==> src/rtl/traffic_signal_monitor.sv <==
// Receive-side checker for the controller lamp bus: decodes the phase, checks lamp heads
// for illegal codes, conflicts, short clearance and stuck outputs, and latches a fault.
module traffic_signal_monitor #(
    parameter int unsigned PERSIST   = 2,
    parameter int unsigned MIN_CLEAR = 500,
    parameter int unsigned MAX_HOLD  = 12000,
    parameter int unsigned CNT_W     = 16
) (
    input  logic             clock,
    input  logic             reset,
    input  logic [15:0]      vehicle_signal,
    input  logic [7:0]       ped_signal,
    input  logic             fault_clear,
    output logic [3:0]       phase_id,
    output logic             phase_valid,
    output logic [CNT_W-1:0] phase_cycles,
    output logic             fault,
    output logic [2:0]       fault_code,
    output logic             flash_req
);

    typedef enum logic [1:0] {IDLE = 2'd0, MON = 2'd1, PEND = 2'd2, FLT = 2'd3} state_t;

    localparam logic [CNT_W-1:0] CNT_MAX = '1;

    // Returns {match, id} for the 16 legal vehicle patterns.
    function automatic logic [4:0] decode_phase(input logic [15:0] veh);
        case (veh)
            16'h8844: return {1'b1, 4'd0};
            16'h4944: return {1'b1, 4'd1};
            16'h9444: return {1'b1, 4'd2};
            16'h1144: return {1'b1, 4'd3};
            16'h4488: return {1'b1, 4'd4};
            16'h4494: return {1'b1, 4'd5};
            16'h4449: return {1'b1, 4'd6};
            16'h4411: return {1'b1, 4'd7};
            16'h2244: return {1'b1, 4'd8};
            16'h8244: return {1'b1, 4'd9};
            16'h4244: return {1'b1, 4'd10};
            16'hA444: return {1'b1, 4'd11};
            16'h4428: return {1'b1, 4'd12};
            16'h4422: return {1'b1, 4'd13};
            16'h44A4: return {1'b1, 4'd14};
            16'h444A: return {1'b1, 4'd15};
            default:  return {1'b0, 4'd0};
        endcase
    endfunction

    function automatic logic nibble_bad(input logic [3:0] n);
        return (n == 4'h0) || (n[3] && n[2]) || (n[2] && n[1]) || (n[2] && n[0]);
    endfunction

    function automatic logic veh_go(input logic [3:0] n);
        return n[3] | n[1];
    endfunction

    // A pair of 11 is an illegal lamp, not a walk indication.
    function automatic logic ped_walk(input logic [1:0] p);
        return p == 2'b10;
    endfunction

    function automatic logic [CNT_W-1:0] sat_inc(input logic [CNT_W-1:0] c);
        return (c == CNT_MAX) ? c : c + {{(CNT_W-1){1'b0}}, 1'b1};
    endfunction

    state_t           state_q, state_d;
    logic [23:0]      bus_q, bus_d;
    logic [3:0]       phase_id_q, phase_id_d;
    logic             phase_valid_q, phase_valid_d;
    logic [CNT_W-1:0] phase_cnt_q, phase_cnt_d;
    logic [CNT_W-1:0] phase_cycles_q, phase_cycles_d;
    logic [CNT_W-1:0] hold_cnt_q, hold_cnt_d;
    logic [CNT_W-1:0] persist_cnt_q, persist_cnt_d;
    logic             clr_q;
    logic             fault_q, fault_d;
    logic [2:0]       fault_code_q, fault_code_d;

    logic [4:0]       dec_s;
    logic [15:0]      veh_s;
    logic [7:0]       ped_s;
    logic             illegal_s, veh_conf_s, ped_conf_s, unknown_s;
    logic [2:0]       static_code_s;
    logic             static_viol_s;
    logic             phase_chg_s, short_s, stuck_s, event_s;
    logic [2:0]       event_code_s;
    logic             clr_rise_s;
    logic [CNT_W-1:0] persist_inc_s;
    logic             static_hit_s;

    assign veh_s = bus_q[15:0];
    assign ped_s = bus_q[23:16];

    // Static checks on the registered bus; lowest code has priority.
    always_comb begin
        illegal_s = 1'b0;
        for (int i = 0; i < 4; i++) begin
            illegal_s = illegal_s | nibble_bad(veh_s[4*i +: 4]) | (ped_s[2*i +: 2] == 2'b11);
        end
        veh_conf_s = (veh_go(veh_s[15:12]) | veh_go(veh_s[11:8])) &
                     (veh_go(veh_s[7:4])   | veh_go(veh_s[3:0]));
        ped_conf_s = ((ped_walk(ped_s[7:6]) | ped_walk(ped_s[5:4])) &
                      (veh_go(veh_s[15:12]) | veh_go(veh_s[11:8]))) |
                     ((ped_walk(ped_s[3:2]) | ped_walk(ped_s[1:0])) &
                      (veh_go(veh_s[7:4])   | veh_go(veh_s[3:0])));
        unknown_s  = ~phase_valid_q;
        if (veh_conf_s) begin
            static_code_s = 3'd1;
        end else if (ped_conf_s) begin
            static_code_s = 3'd2;
        end else if (illegal_s) begin
            static_code_s = 3'd3;
        end else if (unknown_s) begin
            static_code_s = 3'd4;
        end else begin
            static_code_s = 3'd0;
        end
        static_viol_s = (static_code_s != 3'd0);
    end

    // Input stage, phase tracking, hold timer and event detection.
    always_comb begin
        bus_d          = {ped_signal, vehicle_signal};
        dec_s          = decode_phase(vehicle_signal);
        phase_valid_d  = dec_s[4];
        phase_id_d     = dec_s[4] ? dec_s[3:0] : phase_id_q;
        phase_chg_s    = (phase_id_d != phase_id_q);
        short_s        = phase_chg_s && phase_id_q[3] && (phase_cnt_q < CNT_W'(MIN_CLEAR));
        phase_cnt_d    = phase_chg_s ? {{(CNT_W-1){1'b0}}, 1'b1} : sat_inc(phase_cnt_q);
        phase_cycles_d = phase_chg_s ? phase_cnt_q : phase_cycles_q;
        hold_cnt_d     = (bus_d != bus_q) ? {CNT_W{1'b0}} : sat_inc(hold_cnt_q);
        stuck_s        = (hold_cnt_d == CNT_W'(MAX_HOLD));
        event_s        = short_s | stuck_s;
        event_code_s   = short_s ? 3'd5 : 3'd6;
        clr_rise_s     = fault_clear & ~clr_q;
        persist_inc_s  = static_viol_s ? sat_inc(persist_cnt_q) : {CNT_W{1'b0}};
        static_hit_s   = static_viol_s && (persist_inc_s == CNT_W'(PERSIST));
    end

    // Monitor FSM: next state, persistence counter and fault latch.
    always_comb begin
        state_d       = state_q;
        persist_cnt_d = {CNT_W{1'b0}};
        fault_d       = fault_q;
        fault_code_d  = fault_code_q;
        case (state_q)
            IDLE: begin
                fault_d      = 1'b0;
                fault_code_d = 3'd0;
                state_d      = phase_valid_q ? MON : IDLE;
            end
            MON, PEND: begin
                if (static_hit_s) begin
                    state_d      = FLT;
                    fault_d      = 1'b1;
                    fault_code_d = static_code_s;
                end else if (event_s) begin
                    state_d      = FLT;
                    fault_d      = 1'b1;
                    fault_code_d = event_code_s;
                end else if (static_viol_s) begin
                    state_d       = PEND;
                    persist_cnt_d = persist_inc_s;
                end else begin
                    state_d       = MON;
                end
            end
            FLT: begin
                if (clr_rise_s && !static_viol_s && !event_s) begin
                    state_d      = IDLE;
                    fault_d      = 1'b0;
                    fault_code_d = 3'd0;
                end else begin
                    state_d      = FLT;
                end
            end
            default: begin
                state_d      = IDLE;
                fault_d      = 1'b0;
                fault_code_d = 3'd0;
            end
        endcase
    end

    // State and datapath registers.
    always_ff @(posedge clock or negedge reset) begin
        if (!reset) begin
            state_q        <= IDLE;
            bus_q          <= 24'h000000;
            phase_id_q     <= 4'd0;
            phase_valid_q  <= 1'b0;
            phase_cnt_q    <= {CNT_W{1'b0}};
            phase_cycles_q <= {CNT_W{1'b0}};
            hold_cnt_q     <= {CNT_W{1'b0}};
            persist_cnt_q  <= {CNT_W{1'b0}};
            clr_q          <= 1'b0;
            fault_q        <= 1'b0;
            fault_code_q   <= 3'd0;
        end else begin
            state_q        <= state_d;
            bus_q          <= bus_d;
            phase_id_q     <= phase_id_d;
            phase_valid_q  <= phase_valid_d;
            phase_cnt_q    <= phase_cnt_d;
            phase_cycles_q <= phase_cycles_d;
            hold_cnt_q     <= hold_cnt_d;
            persist_cnt_q  <= persist_cnt_d;
            clr_q          <= fault_clear;
            fault_q        <= fault_d;
            fault_code_q   <= fault_code_d;
        end
    end

    assign phase_id     = phase_id_q;
    assign phase_valid  = phase_valid_q;
    assign phase_cycles = phase_cycles_q;
    assign fault        = fault_q;
    assign fault_code   = fault_code_q;
    assign flash_req    = fault_q;

endmodule

==> config.mk <==
export PLATFORM = ihp-sg13g2
export DESIGN_NAME = traffic_signal_monitor
export DESIGN_NICKNAME = d
export VERILOG_FILES = /design/src/rtl/traffic_signal_monitor.sv
export SDC_FILE = /design/constraint.sdc
export NUM_CORES = 1
export LEC_CHECK = 0
export ABC_AREA = 1
export BUFFER_PORTS_ARGS = -buffer_cell sg13g2_buf_2
export CORE_MARGIN = 24
export CORE_UTILIZATION = 53
export DETAILED_ROUTE_END_ITERATION = 7
export GPL_TIMING_DRIVEN = 0
export HOLD_SLACK_MARGIN = 0.06
export PLACE_DENSITY_LB_ADDON = 0.12
export SYNTH_ARGS = -nofsm -noshare
export SYNTH_HDL_FRONTEND = slang
export SYNTH_SLANG_ARGS = --single-unit
export TNS_END_PERCENT = 5
==> constraint.sdc <==
create_clock -name clock -period 1.9 [get_ports clock]
set_input_delay 0.095 -clock clock [delete_from_list [all_inputs] [get_ports clock]]
set_output_delay 0.095 -clock clock [all_outputs]
set_load 0.02 [all_outputs]
# Word level (Yosys, flattened, before mapping)
# Cells that the tools add are included.
[classes]
add_sub_neg = 3
n_lt_le_gt_ge = 1
n_reduce_logical = 39
shifts = 0
div_mod_pow = 0
n_bitwise = 22
n_mux = 31
eq_ne = 37
multipliers = 0
[op_table]
columns = ["cell", "n"]
rows = [
  ["$eq 16x15->1 const B", 10],
  ["$mux 16", 10],
  ["$eq 16x16->1 const B", 7],
  ["$pmux 5 s16", 1],
  ["$add 16x1->16 const B", 3],
  ["$eq 16x14->1 const B", 2],
  ["$ne 24x24->1", 1],
  ["$mux 3", 7],
  ["$eq 2x2->1 const B", 10],
  ["$logic_and 1x1->1", 17],
  ["$or 1x1->1", 17],
  ["$eq 16x13->1 const B", 1],
  ["$eq 16x2->1 const B", 1],
  ["$logic_not 4->1", 4],
  ["$lt 16x9->1 const B", 1],
  ["$logic_or 1x1->1", 12],
  ["$mux 2", 5],
  ["$pmux 3 s3", 1],
  ["$pmux 2 s3", 1],
  ["$and 1x1->1", 4],
  ["$mux 1", 4],
  ["$mux 4", 1],
  ["$ne 2x2->1 const B", 2],
  ["$ne 4x4->1", 1],
  ["other kinds (9)", 10],
]
[totals]
latch_bits = 0
mem_bits_rw = 0
inputBits = 27
mem_bits_ro = 0
memories = 0
out_inout_bits = 26
ff_bits = 100
word_cells = 144

# Longest topological paths before layout
# Gate-level depths: netlist of the first run.
[depth]
depth_word = 20
mapped_depth = 23
ltp_nobuf = 20

# Worst setup path before layout of the first run
# Ideal clock, no wire load.
[synth_timing]
path_type = "reg2reg"
start = "register hold_cnt_q[0]"
end = "register fault_q, in the netlist fault"
slack_ps = -64
synth_period_minus_slack_ps = 1964
stages_incl_launch_ff = 18
arrival_time_ps = 1844
setup_ps = 120
cell_sequence = "dfrbpq_1 > nand2_2 > nor3_2 > nand4_1 > nor3_2 > nand4_1 > nor3_2 > nand3_1 > buf_4 > a21oi_2 > nand3_1 > and2_1 > buf_4 > nand3_1 > buf_4 > nand2_2 > nand2_1 > nand2_1"
[synth_via]
elab_chain_len = 9
[synth_rtl]
columns = ["item", "line", "text"]
rows = [
  ["start, declared", "72", "logic [CNT_W-1:0] hold_cnt_q, hold_cnt_d;"],
  ["start signal, assigned", "193", "hold_cnt_q <= {CNT_W{1'b0}};"],
  ["start signal, assigned", "205", "hold_cnt_q <= hold_cnt_d;"],
  ["$add 16x1->16 or $eq 16x16->1 (tied branches)", "63", "return (c == CNT_MAX) ? c : c + {{(CNT_W-1){1'b0}}, 1'b1};"],
  ["$mux 16 *", "63", ""],
  ["$mux 16 *", "130", "hold_cnt_d = (bus_d != bus_q) ? {CNT_W{1'b0}} : sat_inc(hold_cnt_q);"],
  ["via hold_cnt_d[6]", "72", ""],
  ["$eq 16x14->1 *", "131", "stuck_s = (hold_cnt_d == CNT_W'(MAX_HOLD));"],
  ["$or 1x1->1 *", "132", "event_s = short_s | stuck_s;"],
  ["$logic_not 1->1", "168", "if (clr_rise_s && !static_viol_s && !event_s) begin"],
  ["$logic_and 1x1->1", "168", ""],
  ["$ne 2x2->1 (no source line)", "n/a", ""],
  ["$reduce_and 2->1 (no source line) *", "n/a", ""],
  ["end signal, assigned", "208", "fault_q <= fault_d;"],
  ["end, declared", "75", "logic fault_q, fault_d;"],
]
# Mark *: on every way through the listed nets, which the timed path passes. The rest lies on a longest branch.
# A chain may end at the register's enable or synchronous reset.

# Worst setup path after layout of the first run
[layout_timing]
start = "register hold_cnt_q[0]"
end = "register hold_cnt_q[10]"
[layout_via]
elab_chain_len = 3
[layout_rtl]
columns = ["item", "line"]
rows = [
  ["$add 16x1->16 or $eq 16x16->1 (tied branches)", "63"],
  ["$mux 16 *", "63"],
  ["$mux 16 *", "130"],
  ["via hold_cnt_d[10]", "72"],
]
# Marked as above.

==> metrics.yaml, run 1 <==
floorplan:
  rows: 34
  pin_count: 53
  coreArea_sq_um: 17300
  fp.dieW_um: 182
  start_util_pct: 55.5
  dieArea_sq_um: 33300
  nWellTaps: 0
  die_h_um: 182
timing:
  drv_fanout: 1
  maxSlewViolCount: 0
  period_minus_slack_ns: 2.15
  clock_skew_ns: 0.00745
  worst_pin_slew_ns: 0.253
  timing.slew.headroom_pct: 89.9
  rsz0062_at_grt: "true"
  whs_ns: 0.207
  fmax_mhz: 466
  hold_viol: 0
  fin_crit_sh_pct: 113
  setup_viol: 24
  fin_ws_ns: -0.246
critical_path:
  endpoint_kind: "flip-flop"
  cp_cell_sequence: "nand2_2 > nor3_2 > buf_1 > nand3_1 > nor3_2 > nand3_1 > xnor2_1 > buf_1 > buf_1 > buf_1 > buf_1 > buf_1 > buf_1 > buf_1 > buf_1 > buf_1 > buf_1 > buf_1 > buf_1 > buf_2 > a21oi_2"
  cp_slowest_cell: "dfrbpq_2"
  worstSetupPathType: "flip-flop to flip-flop"
  crit_path_start_kind: "flip-flop"
  worstPathArrival_ns: 2.36
  critical-path-max-stage-delay_ns: 0.19
  path_common_cell: "buf_1"
  crit_required_ns: 2.12
  path_max_fanout: 4
cts:
  cts_tree: "built"
  clk_latency_ns: 0.34
  clkTransAtPathRegs_ns: 0.04
  cts_buffers: 17
  htree_levels: 4
  clockBufferDepth: 2
  cts_sinks: 100
  root_buffer: "buf_4"
logic_synthesis:
  syn-num-nets: 657
  netlist_instances: 630
  ys_ff_latch: 100
  synthTopCellsByArea: "dfrbpq_1 (51%), nand2_1 (7.3%), nor2_1 (5.6%), xnor2_1 (5.0%), inv_1 (4.4%)"
  yosys_warnings: 1
  synthFlopType: "dfrbpq_1"
  synth_top_area_cell: "dfrbpq_1"
  synth.distinct_cells: 30
  ys_seq_area_share_pct: 51.1
  synth_top_area_share_pct: 51.1
  netlist_area_sq_um: 9580
  syn_avg_cell_area_sq_um: 15.2
route:
  ant_nets: 0
  routed-via-count: 4784
  vias_per_cell: 5.70
  route.detailed.drc: 0
  dr.pass1.iters: 5
  drt-wirelength-per-cell_um: 22.5
  wirelength_mm: 18.9
  initialDrtViolationCount: 259
placed_design:
  dpl.cell_count: 709
  port_buffers: 52
  gp_congestion: 0.494
  dp_hpwl_mm: 13.3
layout:
  syn2layout_area_growth_pct: 25.1
  final_nets: 856
  layout-drive-gt1-share_pct: 17.8
  instances_no_fill: 839
  diodes: 0
status:
  violations: "fanout limit, setup timing"
  status: "finished, violations left"
global_routing:
  grt_pass1_vias: 4782
  grt_start_max_net_pins: 17
  grt_overflow: 0
  grt_pass1_wl_mm: 29.7
  grt_usage_pct: 7.60
  antenna_found_initial: 0
pwr:
  p_leak_nw: 404
  ir_drop_mv: 9.00
  p_per_area_nw_per_um2: 489
min_path:
  hp-class: "input pin to flip-flop"
run:
  max_cap_violations: 0
## per-stage QoR
stage               utilization (%)  area, sq um  TNS [ns]  power [mW]  setup slack, ns
floorplan                         -         9580    -0.732        4.14          -0.0637
global placement               58.2        10100     -9.24        4.50           -0.367
detailed placement             59.3        10200    -14.63        4.54           -0.585
CTS                            66.9        11600     -3.05        5.86           -0.163
global route                   69.3        12000     -9.36        6.12           -0.407
finish                         69.3        12000     -4.62        5.86           -0.246
## power breakdown
group / total, mW / internal [mW] / switching [mW]
clock: 1.19 / 0.655 / 0.531
combinational: 1.25 / 0.566 / 0.680
sequential: 3.43 / 3.30 / 0.132
## timing repair
action | 4_1_cts | 5_1_grt
setup endpoints to repair | 41 | 52
resized for setup | 19 | 46
setup buffers | 50 | 37
hold buffers | 25 | 0
endpoints found under the hold margin | 25 | 0
pin swaps | 16 | 25
## worst max-delay path, delay by kind of cell, from the launching register on
family / cells / cell delay [ns]
buffers and inverters: 14 / 1.04
AND/OR/NAND/NOR: 5 / 0.60
flip-flops: 1 / 0.19
XOR/XNOR: 1 / 0.15
AO/OA/AOI/OAI: 1 / 0.05
## cell usage in the layout, fill, tap and decap left out
master	count
dfrbpq_2	7
o21ai_1	24
nand2_1	91
nor4_1	8
mux2_1	3
nor2_1	66
nand2_2	9
inv_1	85
a221oi_1	3
and2_2	1
buf_8	23
buf_4	4
a21oi_2	9
dfrbpq_1	93
buf_2	63
or4_1	2
nor3_2	12
nor2_2	11
nor2b_1	23
dlygate4sd3_1	25
inv_2	4
inv_4	1
a21oi_1	37
nor2b_2	3
nor4_2	1
nand3b_1	3
nand2b_1	8
nand3_1	40
and3_1	2
a21o_1	1
xor2_1	13
buf_16	1
xnor2_1	33
buf_1	96
and2_1	5
nand4_1	13
nor3_1	16
## registers in the layout (all words and copies together) (netlist names)
register       count
hold_cnt_q        16
state_q            2
phase_cycles      16
bus_q             24
phase_cnt_q       16
phase_id           4
clr_q              1
fault              1
phase_valid        1
fault_code         3
persist_cnt_q     16
## cells in the mapped netlist (13+ instances only)
cell	n
a21oi_1	44
dfrbpq_1	100
inv_1	78
nand2_1	96
nand3_1	40
nand4_1	13
nor2_1	74
nor2b_1	24
nor3_1	24
o21ai_1	24
xnor2_1	33
xor2_1	13
## metal layers
metal   track usage [%]  routed length [um]  vias up
Metal5                0                   7        -
Metal2             20.5               11000     2139
Metal3             11.0                7420      110
Metal1                -                   -     2533
Metal4                0                 464        2
## layout make-up
type | count | area, sq um
Fill cell | 840 | 5290
Buffer | 12 | 132
Inverter | 78 | 437
Timing Repair Buffer | 183 | 1800
Clock inverter | 12 | 65.3
Multi-Input combinational cell | 437 | 4240
Sequential cell | 100 | 4910
Clock buffer | 17 | 392
## logic make-up after synthesis
| group | share of synthesized area [%] |
|---|---|
| and+or+nand+nor | 27.8 |
| DFF | 51.1 |
| buffers and inverters | 6.23 |
| AOI/OAI and AO/OA | 7.33 |
| xor gates and xnor gates | 6.97 |
| muxes | 0.568 |
## final timing paths
check                                   start               end  slack, ns  depth (start not counted)
max                             hold_cnt_q[0]    hold_cnt_q[10]      -0.25                         21
min                        vehicle_signal[11]     hold_cnt_q[7]       0.21                          6
max reg2reg                     hold_cnt_q[0]    hold_cnt_q[10]      -0.25                         21
min reg2reg                   phase_cycles[6]   phase_cycles[6]       0.29                          2
max in group asynchronous               reset    hold_cnt_q[13]       1.12                          5
min in group asynchronous               reset  phase_cycles[15]       0.22                          3
No activity file was read; power rests on OpenSTA's default activity.
==> run 2: changes to the inputs <==
CORE_MARGIN = default   (was 24)
CTS_CLUSTER_SIZE = 8   (was default)
==> run 2 against run 1 <==
Effect of this change: the run still ends with fanout limit, setup timing unresolved; cell area decreased by 2.3%; via count decreased by 1.9%; sequential share of layout area increased by 0.95 points; sequential power about the same; non-clock buffer count decreased by 30; core utilization decreased by 3.3 points; maximum frequency increased by 3.4%; power decreased by 0.77%; clock power about the same; register-to-register slack improved by 0.07 ns; combinational power decreased by 4%; critical path depth decreased by 4.
==> metrics.yaml, run 2 (synthesis gave the netlist of run 1 again) <==
status:
  status: "finished, violations left"
  violations: "fanout limit, setup timing"
floorplan:
  dieArea_sq_um: 28700  # -14%
  pin_count: 53  # unchanged
  start_util_pct: 54.1  # -1.4 points
  die_h_um: 169  # -7.1%
  nWellTaps: 0  # unchanged
  coreArea_sq_um: 17700  # +2.6%
  rows: 35  # +2.9%
  fp.dieW_um: 169  # -7.1%
critical_path:
  worstPathArrival_ns: 2.30  # -0.06 ns
  cp_cell_sequence: "nand3_1 > nor2b_2 > nand3_1 > nor2_2 > nand2_2 > nor2_2 > nand4_1 > buf_4 > nor3_2 > nand3_1 > buf_2 > a21oi_2 > nand3_1 > buf_2 > o21ai_1 > nand2_1 > nand2_1"
  path_depth: 17  # -19%
  crit_required_ns: 2.12  # about the same
  endpoint_kind: "flip-flop"
  critical-path-max-stage-delay_ns: 0.21  # +0.02 ns
  critPathTopFamily: "simple AND/OR/NAND/NOR gates"
  path_max_fanout: 5  # +1
  worstSetupPathType: "flip-flop to flip-flop"
  crit_path_start_kind: "flip-flop"
  cp_slowest_cell: "dfrbpq_2"
  endpoint: "fault_code[0]"
  crit_buf_inv: 3  # -11
  r2r_start: "persist_cnt_q[0]"
  r2r_end: "fault_code[0]"
  path_common_cell: "nand3_1"
  ff2ff_setup_slack_ns: -0.18  # +0.07 ns
  rr_worst_depth: 17  # -19%
  crit_start: "persist_cnt_q[0]"
route:
  route.detailed.drc: 0  # unchanged
  vias_per_cell: 5.80  # +1.8%
  dr.pass1.iters: 4  # -1
  initialDrtViolationCount: 265  # +2.3%
  drt-wirelength-per-cell_um: 22.1  # -1.8%
  wl_metal3_mm: 7.07  # -4.7%
  dr_wl_metal4_um: 594  # +28%
  wirelength_mm: 17.9  # -5.3%
  ant_nets: 0  # unchanged
  routed-via-count: 4695  # -1.9%
  highest_layer: "Metal4"
  wl_metal2_mm: 10.2  # -7.1%
timing:
  fmax_mhz: 482  # +3.4%
  fin_ws_ns: -0.177  # +0.0696 ns
  hold_viol: 0  # unchanged
  timing.slew.headroom_pct: 90.5  # +0.60 points
  worst_pin_slew_ns: 0.238  # -0.0152 ns
  finalSetupTns_ns: -2.31  # +2.31 ns
  rsz0062_at_grt: "true"
  fin_crit_sh_pct: 109  # -3.7 points
  whs_ns: 0.142  # -0.0652 ns
  drv_fanout: 1  # unchanged
  period_minus_slack_ns: 2.08  # -0.0696 ns
  setup_viol: 21  # -13%
  maxSlewViolCount: 0  # unchanged
  clock_skew_ns: 0.00560  # -0.00185 ns
pwr:
  p_leak_nw: 444  # +10%
  ir_drop_mv: 8.64  # -4.0%
  p_per_area_nw_per_um2: 497  # +1.6%
  fin_total_pwr_mw: 5.82  # -0.77%
cts:
  clkTransAtPathRegs_ns: 0.04  # about the same
  clk_latency_ns: 0.33  # about the same
  clockBufferDepth: 2  # unchanged
  root_buffer: "buf_4"
  cts_tree: "built"
  htree_levels: 4  # unchanged
  cts_buffers: 17  # unchanged
  cts_sinks: 100  # unchanged
layout:
  multi_input_area_sq_um: 4260  # +0.34%
  syn2layout_area_growth_pct: 22.2
  regMostFlops: "bus_q"
  final_common_cell: "dfrbpq_1"
  layout-drive-gt1-share_pct: 18.2  # +0.41 points
  regArea_sq_um: 4910  # about the same
  diodes: 0  # unchanged
  largest_register_ffs: 24  # unchanged
  utilization_pct: 66.1  # -3.3 points
  nFillCells: 894  # +6.4%
  final_cell_mix: "dfrbpq_1 (94), nand2_1 (90), inv_1 (85), buf_1 (71), nor2_1 (66)"
  final_nets: 826  # -3.5%
placed_design:
  place_ws_ns: -0.568  # +0.0174 ns
  port_buffers: 52  # unchanged
  gp_congestion: 0.473  # -4.3%
  dp_hpwl_mm: 12.7  # -4.4%
global_routing:
  grt_usage_pct: 8.71  # +1.1 points
  grt_overflow: 0  # unchanged
  grt_pass1_vias: 4726  # -1.2%
  antenna_found_initial: 0  # unchanged
  grt_pass1_wl_mm: 29.0  # -2.3%
  grt_start_max_net_pins: 17  # unchanged
min_path:
  hp-class: "input pin to asynchronous set/reset pin"
run:
  max_cap_violations: 0  # unchanged
[run 2: cell types whose count changed in the layout (fill, tap and decap cells not counted)]
cell,before,now
buf_4,4,6
dfrbpq_2,7,6
buf_2,63,61
nor2b_1,23,20
dfrbpq_1,93,94
nor2b_2,3,6
buf_8,23,18
nand2_2,9,10
nand2_1,91,90
buf_1,96,71
[run 2: how the worst min path moves through the flow]
stage | from | end | depth (start not counted)
4_1_cts | reset | phase_id[2] | 2
2_1_floorplan | vehicle_signal[0] | bus_q[0] | 0
3_3_place_gp | fault_clear | clr_q | 1
3_5_place_dp | fault_clear | clr_q | 1
5_1_grt | reset | phase_id[2] | 2
6_report | reset | phase_id[2] | 2
[run 2: repair_timing]
| item | 4_1_cts | 5_1_grt |
|---|---|---|
| cloned | 0 | 0 |
| hold buffers | 25 | 0 |
| hold endpoints to repair | 25 | 0 |
| pin swaps | 17 | 23 |
| setup buffers | 34 | 19 |
| endpoints found under the setup margin | 41 | 50 |
| gates resized for setup | 25 | 34 |
[run 2: cell type report]
type | instances | area share [%]
multi-input cells | 437 | 36.4
inverters | 78 | 3.74
repair buffers | 152 | 12.8
clock buffers | 17 | 3.35
clock inverters | 12 | 0.558
plain buffers | 13 | 1.24
flip-flops and latches | 100 | 42.0
[run 2: through the flow]
stage	instance area [sq um]	cells
after global placement	10100	682
after detailed placement	10200	708
after floorplan	9580	630
final	11700	809
after global routing	11700	809
after CTS	11500	792
[run 2: power by group]
part / switching (mW) / internal, mW
registers: 0.138 / 3.30
clock network: 0.522 / 0.654
logic: 0.664 / 0.540
[run 2: per-layer routing]
layer   GRT usage (%)  vias up
Metal5              0        -
Metal4          0.127        0
Metal3           12.3      114
Metal2           23.8     2106
Metal1              -     2475
[run 2: worst reg2reg max path: cells and delay by family, from the launching register on]
kind	cells	stage delay [ns]
AND/OR/NAND/NOR	12	1.21
buffers and inverters	3	0.37
flip-flops	1	0.21
AO/OA/AOI/OAI	2	0.19
==> run 3: changes to the inputs <==
CORE_MARGIN = 22   (was default)
CORE_UTILIZATION = 48   (was 53)
==> run 3 against run 2 <==
Effect of this change: the run still ends with fanout limit, setup timing unresolved; sequential power hardly changed; die area is 20% higher; clock skew is 0.00093 ns higher; core utilization shrank 5.1 points; critical path depth increased by 1; critical path type unchanged; critical endpoint is now persist_cnt_q[10]; largest cell class unchanged; highest routed layer unchanged.
==> metrics.yaml, run 3 (synthesis gave the netlist of run 1 again) <==
floorplan:
  die_h_um: 185  # +9.3%
  fp.dieW_um: 185  # +9.3%
  rows: 37  # +5.7%
  start_util_pct: 48.5  # -5.5 points
  coreArea_sq_um: 19700  # +11%
  pin_count: 53  # unchanged
  nWellTaps: 0  # unchanged
  dieArea_sq_um: 34300  # +20%
status:
  violations: "fanout limit, setup timing"
  status: "finished, violations left"
route:
  routed-via-count: 4584  # -2.4%
  dr.pass1.iters: 4  # unchanged
  vias_per_cell: 5.69  # -2.0%
  route.detailed.drc: 0  # unchanged
  drt-wirelength-per-cell_um: 22.7  # +2.6%
  wirelength_mm: 18.3  # +2.2%
  ant_nets: 0  # unchanged
  initialDrtViolationCount: 249  # -6.0%
cts:
  cts_sinks: 100  # unchanged
  clockBufferDepth: 2  # unchanged
  clk_latency_ns: 0.30  # -0.03 ns
  htree_levels: 4  # unchanged
  clkTransAtPathRegs_ns: 0.03  # about the same
  cts_buffers: 17  # unchanged
  root_buffer: "buf_8"
  cts_tree: "built"
critical_path:
  worstPathArrival_ns: 2.31  # about the same
  cp_cell_sequence: "nand2_2 > nor3_2 > nand3_1 > nor3_2 > nand3_1 > buf_1 > xnor2_1 > nor2b_2 > nor2b_2 > nand2_2 > nor3_2 > nand3_1 > and2_2 > nand3_1 > buf_4 > buf_8 > buf_16 > a21oi_1"
  crit_path_start_kind: "flip-flop"
  endpoint_kind: "flip-flop"
  ff2ff_setup_slack_ns: -0.24  # -0.06 ns
  worstSetupPathType: "flip-flop to flip-flop"
  r2r_start: "hold_cnt_q[1]"
  crit_required_ns: 2.07  # -0.05 ns
  path_max_fanout: 8  # +3
  r2r_end: "persist_cnt_q[10]"
  cp_slowest_cell: "dfrbpq_2"
  path_common_cell: "nand3_1"
  rr_worst_depth: 18  # +1
  critical-path-max-stage-delay_ns: 0.19  # -0.02 ns
layout:
  regMostFlops: "bus_q"
  largest_register_ffs: 24  # unchanged
  diodes: 0  # unchanged
  final_nets: 823  # -0.36%
  final_cell_mix: "dfrbpq_1 (93), nand2_1 (87), inv_1 (85), buf_1 (69), nor2_1 (66)"
  nFillCells: 1059  # +18%
  layout-drive-gt1-share_pct: 18.2  # +0.068 points
  final_common_cell: "dfrbpq_1"
  syn2layout_area_growth_pct: 25.6
  utilization_pct: 61.0  # -5.1 points
run:
  max_cap_violations: 0  # unchanged
timing:
  drv_fanout: 1  # unchanged
  fin_crit_sh_pct: 112  # +3.2 points
  rsz0062_at_grt: "true"
  worst_pin_slew_ns: 0.247  # +0.00853 ns
  fin_ws_ns: -0.237  # -0.0608 ns
  timing.slew.headroom_pct: 90.2  # -0.34 points
  maxSlewViolCount: 0  # unchanged
  finalSetupTns_ns: -4.24  # -1.93 ns
  hold_viol: 0  # unchanged
  period_minus_slack_ns: 2.14  # +0.0608 ns
  setup_viol: 22  # +4.8%
  clock_skew_ns: 0.00653  # +0.000930 ns
  fmax_mhz: 468  # -2.8%
global_routing:
  grt_overflow: 0  # unchanged
  grt_usage_pct: 7.42  # -1.3 points
  grt_start_max_net_pins: 17  # unchanged
  grt_pass1_vias: 4759  # +0.70%
  grt_pass1_wl_mm: 29.1  # +0.30%
  antenna_found_initial: 0  # unchanged
pwr:
  p_per_area_nw_per_um2: 545  # +9.7%
  ir_drop_mv: 9.76  # +13%
  p_leak_nw: 554  # +25%
min_path:
  hp-class: "input pin to asynchronous set/reset pin"
placed_design:
  port_buffers: 52  # unchanged
  dp_hpwl_mm: 13.4  # +5.8%
  gp_congestion: 0.492  # +4.1%
run 3: per-stage QoR:
step           total power [mW]  setup WS (ns)  hold slack (ns)  cells  cell area, sq um
2_1_floorplan              4.14        -0.0637            0.127    630              9580
3_3_place_gp               4.50         -0.420            0.197    682             10100
5_1_grt                    6.83         -0.421            0.235    806             12000
3_5_place_dp               4.53         -0.684            0.198    708             10200
6_report                   6.56         -0.237            0.218    806             12000
4_1_cts                    6.58         -0.262            0.206    796             11900
run 3: worst max-delay path by stage:
| stage | slack (ns) | start | end | cells past startpoint |
|---|---|---|---|---|
| final | -0.24 | hold_cnt_q[1] | persist_cnt_q[10] | 18 |
| after global routing | -0.42 | persist_cnt_q[0] | fault | 19 |
| after CTS | -0.26 | hold_cnt_q[1] | persist_cnt_q[11] | 17 |
| after floorplan | -0.06 | hold_cnt_q[0] | fault | 17 |
| after detailed placement | -0.68 | hold_cnt_q[0] | persist_cnt_q[8] | 17 |
| after global placement | -0.42 | hold_cnt_q[0] | persist_cnt_q[8] | 16 |
run 3: critical path: cells and delay by family (launching register included):
family	cells	cell delay, ns
AO/OA/AOI/OAI	1	0.03
flip-flops	1	0.19
XOR/XNOR	1	0.13
buffers and inverters	4	0.36
AND/OR/NAND/NOR	12	1.31
run 3: report_power, final:
part           total (mW)  internal (mW)  switching, mW
Combinational        1.20          0.538          0.662
Clock                1.92           1.28          0.639
Sequential           3.44           3.31          0.138
run 3: what timing repair did:
action,in CTS,in global routing
hold endpoints to repair,25,0
pin swaps,19,26
setup buffers,37,13
setup endpoints to repair,42,53
hold buffers,25,0
resized for setup,29,31
run 3: routing by layer:
layer   GRT usage [%]  routed length [um]  vias to the layer above
Metal3           10.8                7270                       53
Metal5              0                   0                        -
Metal1              -                   -                     2473
Metal4         0.0399                 263                        0
Metal2           19.9               10800                     2058
run 3: area by class of cell:
cell class              instances  area [sq um]  share of cell area (%)
repair buffers                149          1470                    12.2
clock inverters                12          65.3                   0.543
inverters                      78           437                    3.63
plain buffers                  13           145                    1.21
flip-flops and latches        100          4910                    40.8
clock buffers                  17           749                    6.23
multi-input cells             437          4250                    35.4
